[src/rtl/control_step_sequencer.sv]
// Control-step sequencer: walks an instruction through steps 1..limit with stall,
// early-end, halt-at-boundary and back-to-back start support. All outputs registered.
module control_step_sequencer #(
    parameter int MAX_STEPS = 20
) (
    input  logic                 clk,
    input  logic                 reset,
    input  logic                 start,
    input  logic [4:0]           step_limit,
    input  logic                 stall,
    input  logic                 end_early,
    input  logic                 halt_req,
    input  logic                 resume,
    output logic [4:0]           step,
    output logic [MAX_STEPS-1:0] step_onehot,
    output logic                 busy,
    output logic                 instr_done,
    output logic                 halted
);

    typedef enum logic [1:0] {
        S_IDLE   = 2'd0,
        S_RUN    = 2'd1,
        S_HALTED = 2'd2
    } state_t;

    localparam logic [4:0] MAX_L = 5'(MAX_STEPS);

    state_t               state_q, state_d;
    logic [4:0]           step_q, step_d;
    logic [4:0]           limit_q, limit_d;
    logic                 done_d;
    logic [MAX_STEPS-1:0] onehot_q;
    logic                 busy_q, done_q, halted_q;

    // A zero limit still runs one step; oversize limits saturate at MAX_STEPS.
    function automatic logic [4:0] eff_limit(input logic [4:0] lim);
        logic [4:0] r;
        if (lim == 5'd0) begin
            r = 5'd1;
        end else if (lim > MAX_L) begin
            r = MAX_L;
        end else begin
            r = lim;
        end
        return r;
    endfunction

    function automatic logic [MAX_STEPS-1:0] decode(input logic [4:0] s);
        logic [MAX_STEPS-1:0] oh;
        oh = '0;
        for (int i = 0; i < MAX_STEPS; i++) begin
            oh[i] = (s == 5'(i + 1));
        end
        return oh;
    endfunction

    // Next-state logic for state, step, latched limit and completion pulse.
    always_comb begin
        state_d = state_q;
        step_d  = step_q;
        limit_d = limit_q;
        done_d  = 1'b0;
        case (state_q)
            S_IDLE: begin
                if (halt_req) begin
                    state_d = S_HALTED;
                    step_d  = 5'd0;
                end else if (start) begin
                    state_d = S_RUN;
                    step_d  = 5'd1;
                    limit_d = eff_limit(step_limit);
                end else begin
                    state_d = S_IDLE;
                end
            end
            S_RUN: begin
                if (stall) begin
                    state_d = S_RUN;
                end else if ((step_q >= limit_q) || end_early) begin
                    done_d = 1'b1;
                    // halt_req only matters at the boundary, and it beats a pending start.
                    if (halt_req) begin
                        state_d = S_HALTED;
                        step_d  = 5'd0;
                    end else if (start) begin
                        state_d = S_RUN;
                        step_d  = 5'd1;
                        limit_d = eff_limit(step_limit);
                    end else begin
                        state_d = S_IDLE;
                        step_d  = 5'd0;
                    end
                end else begin
                    step_d = step_q + 5'd1;
                end
            end
            S_HALTED: begin
                if (resume) begin
                    state_d = S_IDLE;
                end else begin
                    state_d = S_HALTED;
                end
                step_d = 5'd0;
            end
            default: begin
                state_d = S_IDLE;
                step_d  = 5'd0;
                limit_d = 5'd1;
            end
        endcase
    end

    // State and registered output update with synchronous reset.
    always_ff @(posedge clk) begin
        if (reset) begin
            state_q  <= S_IDLE;
            step_q   <= 5'd0;
            limit_q  <= 5'd1;
            onehot_q <= '0;
            busy_q   <= 1'b0;
            done_q   <= 1'b0;
            halted_q <= 1'b0;
        end else begin
            state_q  <= state_d;
            step_q   <= step_d;
            limit_q  <= limit_d;
            onehot_q <= decode(step_d);
            busy_q   <= (state_d == S_RUN);
            done_q   <= done_d;
            halted_q <= (state_d == S_HALTED);
        end
    end

    assign step        = step_q;
    assign step_onehot = onehot_q;
    assign busy        = busy_q;
    assign instr_done  = done_q;
    assign halted      = halted_q;

endmodule

[config.mk]
export PLATFORM = asap7
export DESIGN_NAME = control_step_sequencer
export DESIGN_NICKNAME = d
export VERILOG_FILES = /design/src/rtl/control_step_sequencer.sv
export SDC_FILE = /design/constraint.sdc
export NUM_CORES = 1
export LEC_CHECK = 0
export BUFFER_PORTS_ARGS = -buffer_cell BUFx2_ASAP7_75t_R
export CORE_MARGIN = 1.5
export CORE_UTILIZATION = 56
export CORNER = TC
export CTS_BUF_LIST = BUFx8_ASAP7_75t_R
export DETAILED_ROUTE_END_ITERATION = 10
export HOLD_SLACK_MARGIN = 12.0
export PLACE_DENSITY = 0.83
export SLEW_MARGIN = 10
export SYNTH_ARGS = -nofsm -noshare
export SYNTH_HDL_FRONTEND = slang
export SYNTH_SLANG_ARGS = --single-unit
[constraint.sdc]
# times in ps, capacitances in fF
create_clock -name clk -period 420 [get_ports clk]
set_input_delay 42 -clock clk [delete_from_list [all_inputs] [get_ports clk]]
set_output_delay 42 -clock clk [all_outputs]
set_load 5 [all_outputs]
==> impl_metrics.xml, run 1 <==
<?xml version="1.0" encoding="UTF-8"?>
<metrics>
  <group name="run_status">
    <metric name="outcome" unit="">completed</metric>
  </group>
  <group name="global_routing">
    <metric name="overflow" unit="">0</metric>
    <metric name="grt_pass1_vias" unit="">1618</metric>
    <metric name="grt_resource_usage_total" unit="">0.06241</metric>
    <metric name="wire_length_of_the_first_global_routing_pass" unit="um">718</metric>
    <metric name="grt_start_max_net_pins" unit="">16</metric>
  </group>
  <group name="drt">
    <metric name="wl_per_cell" unit="um">1.614</metric>
    <metric name="dr.pass1.iters" unit="">2</metric>
    <metric name="viasPerCell" unit="">6.277</metric>
    <metric name="drt_drc_violations_left" unit="">0</metric>
    <metric name="drtAntennaViolNets" unit="">0</metric>
    <metric name="routed-via-count" unit="">1676</metric>
    <metric name="drtIter0Drc" unit="">22</metric>
    <metric name="routed_wirelength" unit="um">431</metric>
  </group>
  <group name="yosys">
    <metric name="synthesis.yosys.warnings" unit="">1</metric>
    <metric name="combinational_family_with_the_most_area_after_synthesis" unit="">simple AND/OR/NAND/NOR gates</metric>
    <metric name="post_synth.cell_area_avg" unit="um2">0.1270</metric>
    <metric name="synth-seq-area-share" unit="">0.4141</metric>
    <metric name="synth_xor_area_frac" unit="">0.02070</metric>
    <metric name="post_synth_and_or_nand_nor_area_fraction" unit="">0.2986</metric>
    <metric name="post_synth_inst_count" unit="">183</metric>
    <metric name="postSynthRegisterBits" unit="">33</metric>
    <metric name="synth_fa_ha_area_frac" unit="">0</metric>
    <metric name="synth_compound_gate_area_share" unit="">0.1593</metric>
    <metric name="yosys.cell_types.count" unit="">31</metric>
    <metric name="synthFlopType" unit="">DFFHQNx1_ASAP7_75t_R</metric>
    <metric name="asyncSetResetFlopFracSynth" unit="">0</metric>
    <metric name="synth_area" unit="um2">23.24</metric>
    <metric name="postSynthNetCount" unit="">195</metric>
  </group>
  <group name="floorplan">
    <metric name="die_area" unit="um2">89.15</metric>
    <metric name="placeableCoreArea" unit="um2">39.91</metric>
    <metric name="site_rows" unit="">23</metric>
    <metric name="die-width" unit="um">9.442</metric>
    <metric name="ioPinCount" unit="">40</metric>
    <metric name="start_util" unit="">0.5824</metric>
    <metric name="fp.dieH" unit="um">9.442</metric>
  </group>
  <group name="timing">
    <metric name="setup_repair_after_global_routing_missed_its_margin" unit="">false</metric>
    <metric name="final_hold_viol_count" unit="">0</metric>
    <metric name="min_period" unit="ps">366.9</metric>
    <metric name="finalSetupViolations" unit="">0</metric>
    <metric name="slew_violations" unit="">0</metric>
    <metric name="fin_crit_sh" unit="">0.8735</metric>
    <metric name="fin_skew" unit="ps">2.055</metric>
    <metric name="max_freq" unit="GHz">2.726</metric>
    <metric name="final.hold.worst_slack" unit="ps">18.45</metric>
    <metric name="worstMarginPinSlew" unit="ps">113.0</metric>
    <metric name="setup_total_negative_slack" unit="ps">0</metric>
    <metric name="slew_headroom" unit="">0.6468</metric>
  </group>
  <group name="final_layout">
    <metric name="fraction_of_final_layout_cells_with_drive_strength_greater_than_1" unit="">0.4570</metric>
    <metric name="post-route-cell-area" unit="um2">27.72</metric>
    <metric name="layout-area-overhead-vs-synth" unit="%">19.26</metric>
    <metric name="antenna_cells" unit="">0</metric>
    <metric name="finalNetCount" unit="">232</metric>
  </group>
  <group name="pwr">
    <metric name="p_sw_frac" unit="">0.2654</metric>
    <metric name="static-leakage-power" unit="nW">26.54</metric>
    <metric name="clock_power_share" unit="">0.394</metric>
    <metric name="netSwitchingPower" unit="W">0.00005450</metric>
    <metric name="share_comb_of_total_power" unit="">0.124</metric>
    <metric name="design_internal_power" unit="W">0.0001508</metric>
    <metric name="powerDensity" unit="nW/um2">7408</metric>
    <metric name="seq_power_share" unit="">0.482</metric>
    <metric name="ir_drop" unit="mV">2.910</metric>
  </group>
  <group name="clock_tree">
    <metric name="clock_tree_from_tritoncts" unit="">built</metric>
    <metric name="cts_root_buf" unit="">BUFx8_ASAP7_75t_R</metric>
    <metric name="clk_pin_slew" unit="ps">15</metric>
    <metric name="cts.htree.levels" unit="">2</metric>
    <metric name="ctsHoldBuffers" unit="">0</metric>
    <metric name="clk_latency" unit="ps">47</metric>
    <metric name="cts_made_buffers" unit="">5</metric>
    <metric name="post-cts-setup-buffer-count" unit="">0</metric>
    <metric name="clockBufferDepth" unit="">2</metric>
    <metric name="post_cts_resize_count" unit="">0</metric>
    <metric name="cts.sinks" unit="">33</metric>
  </group>
  <group name="worst_setup_path">
    <metric name="r2r-end" unit="">step_onehot[9]$_SDFF_PP0_</metric>
    <metric name="crit_slowest_cell" unit="">DFFHQNx1_ASAP7_75t_R</metric>
    <metric name="setup.worst_path.start" unit="">halted$_SDFF_PP0_</metric>
    <metric name="critical_path_peak_fanout" unit="">10</metric>
    <metric name="category_of_the_most_critical_setup_path" unit="">flop to flop</metric>
    <metric name="worst-endpoint-required" unit="ps">455</metric>
    <metric name="cp-end-kind" unit="">flop</metric>
    <metric name="cell_count_of_the_worst_reg_to_reg_path" unit="">7</metric>
    <metric name="timing.rr.start" unit="">halted$_SDFF_PP0_</metric>
    <metric name="timing.critical_path.arrival" unit="ps">402</metric>
    <metric name="max_stage_delay" unit="ps">100</metric>
    <metric name="timing.critical_path.to" unit="">step_onehot[9]$_SDFF_PP0_</metric>
    <metric name="worst_r2r_setup_slack" unit="ps">53</metric>
    <metric name="setup.worst_path.start_class" unit="">flop</metric>
    <metric name="crit_path_cell_trace" unit="">INVx8 &gt; OR3x1 &gt; OR4x1 &gt; OA211x2 &gt; OAI22x1 &gt; AND2x2 &gt; AND4x1</metric>
  </group>
  <group name="hold_path">
    <metric name="hold_path_class" unit="">input port to flop</metric>
  </group>
  <group name="place">
    <metric name="routabilityCongestion" unit="">0.5125</metric>
    <metric name="dpl.hpwl" unit="um">342.1</metric>
    <metric name="dpl-instance-area" unit="um2">26.58</metric>
    <metric name="io_buffers" unit="">39</metric>
  </group>
  <group name="job">
    <metric name="timing.max_cap.violations" unit="">0</metric>
  </group>
</metrics>
-- flip-flops by register name, indices dropped and copies added, names as in the netlist --
signal and flops:
step_onehot 20, limit_q 5, step 5, busy 1, halted 1, instr_done 1
-- final cells by class --
cell class | count | area [um2]
Multi-Input combinational cell | 106 | 11.12
Clock inverter | 3 | 0.2624
Tap cell | 46 | 1.341
Clock buffer | 5 | 0.8748
Fill cell | 227 | 12.19
Timing Repair Buffer | 39 | 2.843
Inverter | 35 | 1.648
Sequential cell | 33 | 9.623
-- Yosys cell counts (2+ instances only) --
| cell type | n | area (um2) |
|---|---|---|
| BUFx3_ASAP7_75t_R | 3 | 0.2624 |
| AO22x1_ASAP7_75t_R | 2 | 0.2624 |
| OA211x2_ASAP7_75t_R | 3 | 0.3499 |
| XNOR2x2_ASAP7_75t_R | 3 | 0.4811 |
| BUFx2_ASAP7_75t_R | 4 | 0.2916 |
| AO21x1_ASAP7_75t_R | 6 | 0.5249 |
| OAI21x1_ASAP7_75t_R | 4 | 0.4666 |
| OR4x2_ASAP7_75t_R | 2 | 0.2333 |
| OR3x1_ASAP7_75t_R | 9 | 0.7873 |
| OA21x2_ASAP7_75t_R | 8 | 0.8165 |
| AND3x1_ASAP7_75t_R | 6 | 0.5249 |
| DFFHQNx1_ASAP7_75t_R | 33 | 9.623 |
| NAND2x1_ASAP7_75t_R | 6 | 0.5249 |
| OA22x2_ASAP7_75t_R | 5 | 0.7290 |
| BUFx6f_ASAP7_75t_R | 2 | 0.2916 |
| NOR2x1_ASAP7_75t_R | 10 | 0.8748 |
| AND4x1_ASAP7_75t_R | 4 | 0.4082 |
| AND2x2_ASAP7_75t_R | 14 | 1.225 |
| OR4x1_ASAP7_75t_R | 2 | 0.2041 |
| AND4x2_ASAP7_75t_R | 13 | 1.516 |
| OAI22x1_ASAP7_75t_R | 2 | 0.2916 |
| INVx1_ASAP7_75t_R | 33 | 1.443 |
-- kinds of logic after synthesis --
group / Yosys count
flip-flops: 33
AND/OR/NAND/NOR: 71
XOR/XNOR: 3
AO/OA/AOI/OAI: 32
buffers and inverters: 44
-- power by group through the flow --
stage | clock network (W) | registers (W) | logic [W]
after floorplan | 0 | 0.000100 | 0.0000234
after global placement | 0 | 0.000102 | 0.0000250
after detailed placement | 0 | 0.000102 | 0.0000253
after CTS | 0.0000816 | 0.0000990 | 0.0000255
after global routing | 0.0000847 | 0.0000990 | 0.0000267
final | 0.0000808 | 0.0000990 | 0.0000255
-- per-layer routing --
layer / vias to the layer above / GRT usage / wire length [um]
M1: 684 / - / -
M5: 0 / 0.02048 / 20
M3: 99 / 0.1287 / 216
M7: - / 0 / 0
M6: 0 / 0 / 0
M2: 865 / 0.1256 / 150
M4: 28 / 0.02894 / 43
-- critical path, delay by kind of cell, from the launching register on --
kind / cells / cell delay [ps]
flops: 1 / 100
buf+inv: 1 / 19
compound gates: 2 / 82
simple gates: 4 / 151
-- worst min-delay path by stage --
stage          slack (ps)  depth (start not counted)  start                  to
2_1_floorplan          39                          1  reset     busy$_SDFF_PP0_
3_3_place_gp           70                          2  reset     busy$_SDFF_PP0_
3_5_place_dp           70                          2  reset     busy$_SDFF_PP0_
4_1_cts                18                          2  reset  step[0]$_SDFF_PP0_
5_1_grt                18                          2  reset     busy$_SDFF_PP0_
6_report               18                          2  reset     busy$_SDFF_PP0_
-- per-stage QoR --
| stage | utilization | instances | setup WS [ps] | total power [W] |
|---|---|---|---|---|
| global route | 0.6946 | 267 | 45.72 | 0.0002104 |
| CTS | 0.6946 | 267 | 57.60 | 0.0002061 |
| global placement | 0.6661 | 259 | 65.72 | 0.0001269 |
| finish | 0.6946 | 267 | 53.11 | 0.0002053 |
| floorplan | - | 183 | 71.71 | 0.0001237 |
| detailed placement | 0.6661 | 259 | 54.15 | 0.0001273 |
-- layout by cell type (no fill, tap or decap), types with 2 or more instances in the layout --
| master | n |
|---|---|
| BUFx2_ASAP7_75t_R | 39 |
| INVx1_ASAP7_75t_R | 33 |
| DFFHQNx1_ASAP7_75t_R | 33 |
| AND2x2_ASAP7_75t_R | 14 |
| AND4x2_ASAP7_75t_R | 13 |
| NOR2x1_ASAP7_75t_R | 10 |
| OR3x1_ASAP7_75t_R | 9 |
| OA21x2_ASAP7_75t_R | 8 |
| NAND2x1_ASAP7_75t_R | 6 |
| AND3x1_ASAP7_75t_R | 6 |
| AO21x1_ASAP7_75t_R | 6 |
| OA22x2_ASAP7_75t_R | 5 |
| BUFx8_ASAP7_75t_R | 5 |
| OAI21x1_ASAP7_75t_R | 4 |
| AND4x1_ASAP7_75t_R | 4 |
| XNOR2x2_ASAP7_75t_R | 3 |
| OA211x2_ASAP7_75t_R | 3 |
| AO22x1_ASAP7_75t_R | 2 |
| OR4x1_ASAP7_75t_R | 2 |
| OAI22x1_ASAP7_75t_R | 2 |
| OR4x2_ASAP7_75t_R | 2 |
Power figures use the tool's default switching activity.
==> run 2, diff against run 1 <==
==> constraint.sdc (replaced) <==
# times in ps, capacitances in fF
create_clock -name clk -period 405 [get_ports clk]
set_input_delay 40.5 -clock clk [delete_from_list [all_inputs] [get_ports clk]]
set_output_delay 40.5 -clock clk [all_outputs]
set_load 5 [all_outputs]
==> impl_metrics.xml, run 2 (synthesis results as in run 1) <==
<?xml version="1.0" encoding="UTF-8"?>
<metrics>
  <group name="final_layout">
    <metric name="sequential_cell_area" unit="um2">9.623</metric>
    <metric name="mostFrequentLayoutCell" unit="">BUFx2_ASAP7_75t_R</metric>
    <metric name="n_fill_cell" unit="">216</metric>
    <metric name="antenna_cells" unit="">0</metric>
    <metric name="layout.cells.non_filler" unit="">268</metric>
    <metric name="layout.cells.most_common_list" unit="">39 x BUFx2_ASAP7_75t_R, 34 x INVx1_ASAP7_75t_R, 33 x DFFHQNx1_ASAP7_75t_R, 14 x AND2x2_ASAP7_75t_R, 13 x AND4x2_ASAP7_75t_R</metric>
    <metric name="multiInputGateArea" unit="um2">11.12</metric>
    <metric name="post-route-cell-area" unit="um2">27.83</metric>
    <metric name="finalNetCount" unit="">233</metric>
    <metric name="fraction_of_final_layout_cells_with_drive_strength_greater_than_1" unit="">0.4550</metric>
    <metric name="number_of_flip_flops_in_the_largest_register" unit="">20</metric>
    <metric name="layout-area-overhead-vs-synth" unit="%">19.76</metric>
  </group>
  <group name="hold_path">
    <metric name="hold_path_class" unit="">input port to flop</metric>
  </group>
  <group name="clock_tree">
    <metric name="post_cts_resize_count" unit="">0</metric>
    <metric name="clockBufferDepth" unit="">2</metric>
    <metric name="cts_made_buffers" unit="">5</metric>
    <metric name="clk_pin_slew" unit="ps">14</metric>
    <metric name="cts_root_buf" unit="">BUFx8_ASAP7_75t_R</metric>
    <metric name="cts.sinks" unit="">33</metric>
    <metric name="ctsHoldBuffers" unit="">0</metric>
    <metric name="cts.htree.levels" unit="">2</metric>
    <metric name="clock_tree_from_tritoncts" unit="">built</metric>
    <metric name="post-cts-setup-buffer-count" unit="">0</metric>
    <metric name="clk_latency" unit="ps">46</metric>
  </group>
  <group name="floorplan">
    <metric name="ioPinCount" unit="">40</metric>
    <metric name="fp.dieH" unit="um">9.442</metric>
    <metric name="placeableCoreArea" unit="um2">39.91</metric>
    <metric name="die-width" unit="um">9.442</metric>
    <metric name="die_area" unit="um2">89.15</metric>
    <metric name="site_rows" unit="">23</metric>
    <metric name="start_util" unit="">0.5824</metric>
  </group>
  <group name="drt">
    <metric name="routed_wirelength" unit="um">424</metric>
    <metric name="wl_per_cell" unit="um">1.582</metric>
    <metric name="viasPerCell" unit="">6.194</metric>
    <metric name="drt_drc_violations_left" unit="">0</metric>
    <metric name="drtIter0Drc" unit="">32</metric>
    <metric name="routed-via-count" unit="">1660</metric>
    <metric name="drtAntennaViolNets" unit="">0</metric>
    <metric name="dr.pass1.iters" unit="">3</metric>
  </group>
  <group name="place">
    <metric name="routabilityCongestion" unit="">0.4892</metric>
    <metric name="place_inst" unit="">260</metric>
    <metric name="io_buffers" unit="">39</metric>
    <metric name="dpl-instance-area" unit="um2">26.67</metric>
    <metric name="dpl.hpwl" unit="um">337.9</metric>
  </group>
  <group name="timing">
    <metric name="min_period" unit="ps">334.7</metric>
    <metric name="setup_repair_after_global_routing_missed_its_margin" unit="">false</metric>
    <metric name="worstMarginPinSlew" unit="ps">106.6</metric>
    <metric name="fin_crit_sh" unit="">0.8264</metric>
    <metric name="max_freq" unit="GHz">2.988</metric>
    <metric name="fin_skew" unit="ps">1.733</metric>
    <metric name="slew_violations" unit="">0</metric>
    <metric name="finalSetupViolations" unit="">0</metric>
    <metric name="slew_headroom" unit="">0.6669</metric>
    <metric name="final_hold_viol_count" unit="">0</metric>
    <metric name="setup_total_negative_slack" unit="ps">0</metric>
  </group>
  <group name="pwr">
    <metric name="ir_drop" unit="mV">2.879</metric>
    <metric name="static-leakage-power" unit="nW">26.71</metric>
    <metric name="powerDensity" unit="nW/um2">7714</metric>
  </group>
  <group name="global_routing">
    <metric name="grt_resource_usage_total" unit="">0.06062</metric>
    <metric name="wire_length_of_the_first_global_routing_pass" unit="um">684</metric>
    <metric name="grt_pass1_vias" unit="">1550</metric>
    <metric name="grt_start_max_net_pins" unit="">16</metric>
    <metric name="overflow" unit="">0</metric>
  </group>
  <group name="job">
    <metric name="timing.max_cap.violations" unit="">0</metric>
  </group>
  <group name="worst_setup_path">
    <metric name="worst-endpoint-required" unit="ps">440</metric>
    <metric name="crit_path_cell_trace" unit="">INVx2 &gt; AO22x1 &gt; OR3x1 &gt; AOI21x1 &gt; OA211x2 &gt; AND2x2 &gt; AND4x2</metric>
    <metric name="category_of_the_most_critical_setup_path" unit="">flop to flop</metric>
    <metric name="cp-end-kind" unit="">flop</metric>
    <metric name="crit_slowest_cell" unit="">DFFHQNx1_ASAP7_75t_R</metric>
    <metric name="max_stage_delay" unit="ps">77</metric>
    <metric name="critical_path_peak_fanout" unit="">7</metric>
    <metric name="setup.worst_path.start_class" unit="">flop</metric>
    <metric name="timing.critical_path.arrival" unit="ps">370</metric>
  </group>
  <group name="run_status">
    <metric name="outcome" unit="">completed</metric>
  </group>
</metrics>
-- run 2: power by group --
group | switching [W] | internal, W | leakage [nW]
combinational | 0.0000160 | 0.0000112 | 17.9
clock | 0.0000337 | 0.0000515 | 1.53
sequential | 0.00000238 | 0.0000999 | 7.25
-- run 2: routing by layer --
layer,global-route usage,routed length (um),vias up
M1,-,-,686
M5,0.02143,21,0
M4,0.03307,37,34
M2,0.1110,147,848
M3,0.1295,216,92
M7,0,0,-
M6,0,0,0
-- run 2: critical path: cells and delay by family (launching register included) --
family,cells,cell delay [ps]
compound gates,3,113
simple gates,3,109
flops,1,77
buf+inv,1,21
-- run 2: metrics by stage --
| stage | hold WS, ps | total power, W | setup WS, ps | utilization |
|---|---|---|---|---|
| final | 17.84 | 0.0002147 | 70.33 | 0.6975 |
| after global routing | 16.26 | 0.0002206 | 61.60 | 0.6975 |
| after CTS | 16.80 | 0.0002155 | 72.77 | 0.6975 |
| after detailed placement | 67.53 | 0.0001321 | 70.87 | 0.6683 |
| after global placement | 68.52 | 0.0001318 | 73.55 | 0.6683 |
| after floorplan | 37.66 | 0.0001283 | 56.71 | - |
-- run 2: worst paths after layout --
check,start,to,slack (ps),cells past startpoint
max,step[4]$_SDFF_PP0_,step_onehot[5]$_SDFF_PP0_,70,7
min,reset,busy$_SDFF_PP0_,18,2
max reg2reg,step[4]$_SDFF_PP0_,step_onehot[5]$_SDFF_PP0_,70,7
min reg2reg,limit_q[0]$_SDFFE_PP1P_,limit_q[0]$_SDFFE_PP1P_,72,2
-- run 2: cell type report --
class | instances | area share
repair buffers | 40 | 0.1053
clock inverters | 2 | 0.004191
clock buffers | 6 | 0.03772
flip-flops and latches | 33 | 0.3457
well taps | 46 | 0.04819
multi-input cells | 106 | 0.3997
inverters | 35 | 0.05919
==> run 3, diff against run 2 <==
--- a/config.mk
+++ b/config.mk
@@ -5,14 +5,15 @@
 export SDC_FILE = /design/constraint.sdc
 export NUM_CORES = 1
 export LEC_CHECK = 0
+export ABC_AREA = 1
 export BUFFER_PORTS_ARGS = -buffer_cell BUFx2_ASAP7_75t_R
 export CORE_MARGIN = 1.5
-export CORE_UTILIZATION = 56
+export CORE_UTILIZATION = 51
 export CORNER = TC
 export CTS_BUF_LIST = BUFx8_ASAP7_75t_R
 export DETAILED_ROUTE_END_ITERATION = 10
 export HOLD_SLACK_MARGIN = 12.0
-export PLACE_DENSITY = 0.83
+export PLACE_DENSITY = 0.79
 export SLEW_MARGIN = 10
 export SYNTH_ARGS = -nofsm -noshare
 export SYNTH_HDL_FRONTEND = slang
==> constraint.sdc (replaced) <==
# times in ps, capacitances in fF
create_clock -name clk -period 274 [get_ports clk]
set_input_delay 27.4 -clock clk [delete_from_list [all_inputs] [get_ports clk]]
set_output_delay 27.4 -clock clk [all_outputs]
set_load 5 [all_outputs]
==> impl_metrics.xml, run 3 <==
<?xml version="1.0" encoding="UTF-8"?>
<metrics>
  <group name="final_layout">
    <metric name="fraction_of_final_layout_cells_with_drive_strength_greater_than_1" unit="">0.3895</metric>
    <metric name="antenna_cells" unit="">0</metric>
    <metric name="mostFrequentLayoutCell" unit="">INVx1_ASAP7_75t_R</metric>
    <metric name="finalNetCount" unit="">296</metric>
    <metric name="layout.cells.most_common_list" unit="">45 x INVx1_ASAP7_75t_R, 41 x BUFx2_ASAP7_75t_R, 32 x DFFHQNx1_ASAP7_75t_R, 30 x NOR2x1_ASAP7_75t_R, 26 x BUFx3_ASAP7_75t_R</metric>
    <metric name="number_of_flip_flops_in_the_largest_register" unit="">20</metric>
    <metric name="layout-area-overhead-vs-synth" unit="%">31.40</metric>
    <metric name="layout.cells.non_filler" unit="">335</metric>
  </group>
  <group name="yosys">
    <metric name="synth_fa_ha_area_frac" unit="">0</metric>
    <metric name="postSynthRegisterBits" unit="">33</metric>
    <metric name="synth_xor_area_frac" unit="">0.02521</metric>
    <metric name="synthTopCellsByArea" unit="">DFFHQNx1_ASAP7_75t_R 38%, NOR2x1_ASAP7_75t_R 10%, INVx1_ASAP7_75t_R 8.1%</metric>
    <metric name="synth.largest_area_cell" unit="">DFFHQNx1_ASAP7_75t_R</metric>
    <metric name="postSynthNetCount" unit="">223</metric>
    <metric name="synth_area" unit="um2">25.44</metric>
    <metric name="netlist.area_leader.share" unit="">0.3782</metric>
    <metric name="combinational_family_with_the_most_area_after_synthesis" unit="">simple AND/OR/NAND/NOR gates</metric>
    <metric name="synth-seq-area-share" unit="">0.3782</metric>
    <metric name="post_synth.cell_area_avg" unit="um2">0.1206</metric>
    <metric name="synth_compound_gate_area_share" unit="">0.1639</metric>
    <metric name="post_synth_inst_count" unit="">211</metric>
    <metric name="synthFlopType" unit="">DFFHQNx1_ASAP7_75t_R</metric>
    <metric name="post_synth_and_or_nand_nor_area_fraction" unit="">0.3203</metric>
    <metric name="yosys.cell_types.count" unit="">25</metric>
    <metric name="asyncSetResetFlopFracSynth" unit="">0</metric>
    <metric name="synthesis.yosys.warnings" unit="">1</metric>
    <metric name="synth_top_cells_by_count" unit="">47 x INVx1_ASAP7_75t_R, 33 x DFFHQNx1_ASAP7_75t_R, 30 x NOR2x1_ASAP7_75t_R, 13 x AOI21x1_ASAP7_75t_R, 13 x NAND2x1_ASAP7_75t_R</metric>
    <metric name="synthMostInstantiatedCell" unit="">INVx1_ASAP7_75t_R</metric>
  </group>
  <group name="pwr">
    <metric name="clock_power_share" unit="">0.353</metric>
    <metric name="design_internal_power" unit="W">0.0002413</metric>
    <metric name="ir_drop" unit="mV">3.222</metric>
    <metric name="share_comb_of_total_power" unit="">0.187</metric>
    <metric name="seq_power_share" unit="">0.460</metric>
    <metric name="netSwitchingPower" unit="W">0.00009119</metric>
    <metric name="p_sw_frac" unit="">0.2743</metric>
    <metric name="static-leakage-power" unit="nW">32.25</metric>
    <metric name="powerDensity" unit="nW/um2">9945</metric>
  </group>
  <group name="timing">
    <metric name="worstMarginPinSlew" unit="ps">70.33</metric>
    <metric name="setup_repair_after_global_routing_missed_its_margin" unit="">true</metric>
    <metric name="worst_slack" unit="ps">-11.24</metric>
    <metric name="slew_headroom" unit="">0.7802</metric>
    <metric name="min_period" unit="ps">285.2</metric>
    <metric name="fin_crit_sh" unit="">1.041</metric>
    <metric name="setup_total_negative_slack" unit="ps">-156.4</metric>
    <metric name="final_hold_viol_count" unit="">0</metric>
    <metric name="slew_violations" unit="">0</metric>
    <metric name="finalSetupViolations" unit="">20</metric>
    <metric name="max_freq" unit="GHz">3.506</metric>
    <metric name="fin_skew" unit="ps">2.149</metric>
  </group>
  <group name="global_routing">
    <metric name="wire_length_of_the_first_global_routing_pass" unit="um">762</metric>
    <metric name="overflow" unit="">0</metric>
    <metric name="grt_start_max_net_pins" unit="">12</metric>
    <metric name="grt_resource_usage_total" unit="">0.05903</metric>
    <metric name="grt_pass1_vias" unit="">1798</metric>
  </group>
  <group name="place">
    <metric name="place_inst" unit="">321</metric>
    <metric name="detailedPlace.worstSlack" unit="ps">-12.76</metric>
    <metric name="dpl.hpwl" unit="um">380.8</metric>
    <metric name="io_buffers" unit="">39</metric>
    <metric name="routabilityCongestion" unit="">0.5157</metric>
  </group>
  <group name="clock_tree">
    <metric name="cts_root_buf" unit="">BUFx8_ASAP7_75t_R</metric>
    <metric name="clock_tree_from_tritoncts" unit="">built</metric>
    <metric name="cts_made_buffers" unit="">5</metric>
    <metric name="clk_pin_slew" unit="ps">15</metric>
    <metric name="cts.htree.levels" unit="">2</metric>
    <metric name="clk_latency" unit="ps">47</metric>
    <metric name="cts.sinks" unit="">33</metric>
    <metric name="clockBufferDepth" unit="">2</metric>
  </group>
  <group name="hold_path">
    <metric name="holdPathEnd" unit="">halted$_SDFF_PP0_</metric>
    <metric name="hold_path_class" unit="">input port to flop</metric>
    <metric name="holdPathStages" unit="">2</metric>
    <metric name="worstHoldStart" unit="">reset</metric>
  </group>
  <group name="run_status">
    <metric name="outcome" unit="">finished with violations</metric>
    <metric name="failing_checks" unit="">negative setup slack</metric>
  </group>
  <group name="drt">
    <metric name="drt_drc_violations_left" unit="">0</metric>
    <metric name="wl_per_cell" unit="um">1.349</metric>
    <metric name="routed_wirelength" unit="um">452</metric>
    <metric name="drtAntennaViolNets" unit="">0</metric>
    <metric name="routed-wl-m3" unit="um">228</metric>
    <metric name="routed-via-count" unit="">1804</metric>
    <metric name="viasPerCell" unit="">5.385</metric>
    <metric name="dr.pass1.iters" unit="">2</metric>
    <metric name="detail_route.wirelength.m2" unit="um">169</metric>
    <metric name="route.m4.wl" unit="um">38</metric>
    <metric name="drtIter0Drc" unit="">15</metric>
  </group>
  <group name="worst_setup_path">
    <metric name="critical_path_peak_fanout" unit="">5</metric>
    <metric name="timing.rr.start" unit="">step[2]$_SDFF_PP0_</metric>
    <metric name="cell_count_of_the_worst_reg_to_reg_path" unit="">10</metric>
    <metric name="worst_r2r_setup_slack" unit="ps">-11</metric>
    <metric name="cp-end-kind" unit="">flop</metric>
    <metric name="worst-endpoint-required" unit="ps">308</metric>
    <metric name="timing.critical_path.arrival" unit="ps">319</metric>
    <metric name="setup.worst_path.start_class" unit="">flop</metric>
    <metric name="category_of_the_most_critical_setup_path" unit="">flop to flop</metric>
    <metric name="r2r-end" unit="">step_onehot[6]$_SDFF_PP0_</metric>
  </group>
  <group name="floorplan">
    <metric name="start_util" unit="">0.5369</metric>
    <metric name="ioPinCount" unit="">40</metric>
    <metric name="placeableCoreArea" unit="um2">47.39</metric>
    <metric name="die_area" unit="um2">101.3</metric>
    <metric name="site_rows" unit="">25</metric>
    <metric name="die-width" unit="um">10.06</metric>
    <metric name="fp.dieH" unit="um">10.06</metric>
  </group>
  <group name="job">
    <metric name="timing.max_cap.violations" unit="">0</metric>
  </group>
</metrics>
## run 3: changes by cell type after synthesis, sizes merged, moves of 10 or more
cell | previous run | this run
AOI21 | 1 | 13
AND4 | 17 | 0
INV | 35 | 55
NAND2 | 6 | 19
NOR2 | 11 | 34
AND2 | 14 | 4
## run 3: cell families after synthesis
kind of cell / Yosys count
flip-flops: 33
AO/OA/AOI/OAI: 37
XOR/XNOR: 4
AND/OR/NAND/NOR: 79
buffers and inverters: 58
## run 3: how the worst max path moves through the flow
stage,start,endpoint,slack (ps),depth (start not counted)
global placement,step[2]$_SDFF_PP0_,step_onehot[15]$_SDFF_PP0_,-13,10
finish,step[2]$_SDFF_PP0_,step_onehot[6]$_SDFF_PP0_,-11,10
CTS,step[2]$_SDFF_PP0_,step_onehot[8]$_SDFF_PP0_,-13,10
global route,step[2]$_SDFF_PP0_,step_onehot[8]$_SDFF_PP0_,-24,10
floorplan,step[2]$_SDFF_PP0_,step_onehot[15]$_SDFF_PP0_,-27,10
detailed placement,step[2]$_SDFF_PP0_,step_onehot[6]$_SDFF_PP0_,-13,10
## run 3: worst max-delay path, stage by stage (launching register included)
cell and delay, ps:
DFFHQNx1_ASAP7_75t_R 67, NOR2x1_ASAP7_75t_R 21, NOR2x1_ASAP7_75t_R 18, NAND2x1_ASAP7_75t_R 18, NOR2x1_ASAP7_75t_R 13, OAI21x1_ASAP7_75t_R 21
AOI21x1_ASAP7_75t_R 19, AOI21x1_ASAP7_75t_R 35, AND2x2_ASAP7_75t_R 31, NAND2x2_ASAP7_75t_R 14, NOR2x1_ASAP7_75t_R 13
## run 3: power by group through the flow
stage	registers [W]	logic, W	clock network [W]
after global placement	0.000157	0.0000595	0
after CTS	0.000153	0.0000612	0.000119
after global routing	0.000153	0.0000651	0.000123
final	0.000153	0.0000623	0.000117
after floorplan	0.000157	0.0000433	0
after detailed placement	0.000157	0.0000597	0
## run 3: what timing repair did
item                       4_1_cts  5_1_grt
hold buffers                     2        0
hold endpoints to repair         1        0
setup endpoints to repair       21       26
gates resized for setup          1        3
setup buffers                    2        2
pin swaps                       18       13
## run 3: through the flow
step / cell area (um2) / hold WS [ps] / power [W] / util
6_report: 33.43 / 12.90 / 0.0003325 / 0.7055
3_3_place_gp: 31.65 / 56.97 / 0.0002165 / 0.6680
3_5_place_dp: 31.65 / 57.12 / 0.0002169 / 0.6680
2_1_floorplan: 25.49 / 36.46 / 0.0002004 / -
4_1_cts: 33.07 / 13.59 / 0.0003328 / 0.6978
5_1_grt: 33.43 / 14.47 / 0.0003416 / 0.7055
## run 3: area by class of cell
class | instances | area, um2
well taps | 50 | 1.458
clock buffers | 5 | 0.8748
multi-input cells | 120 | 13.02
clock inverters | 3 | 0.2041
repair buffers | 69 | 5.555
flip-flops and latches | 33 | 9.637
inverters | 55 | 2.683
fillers | 260 | 13.95
## run 3: routing by layer
metal  vias to the layer above  track usage  share of wire
M7                           -            0              0
M2                         927       0.1116           0.37
M1                         783            -              -
M6                           0            0              0
M5                           0      0.01877          0.033
M3                          77       0.1241           0.50
M4                          17      0.03143          0.084
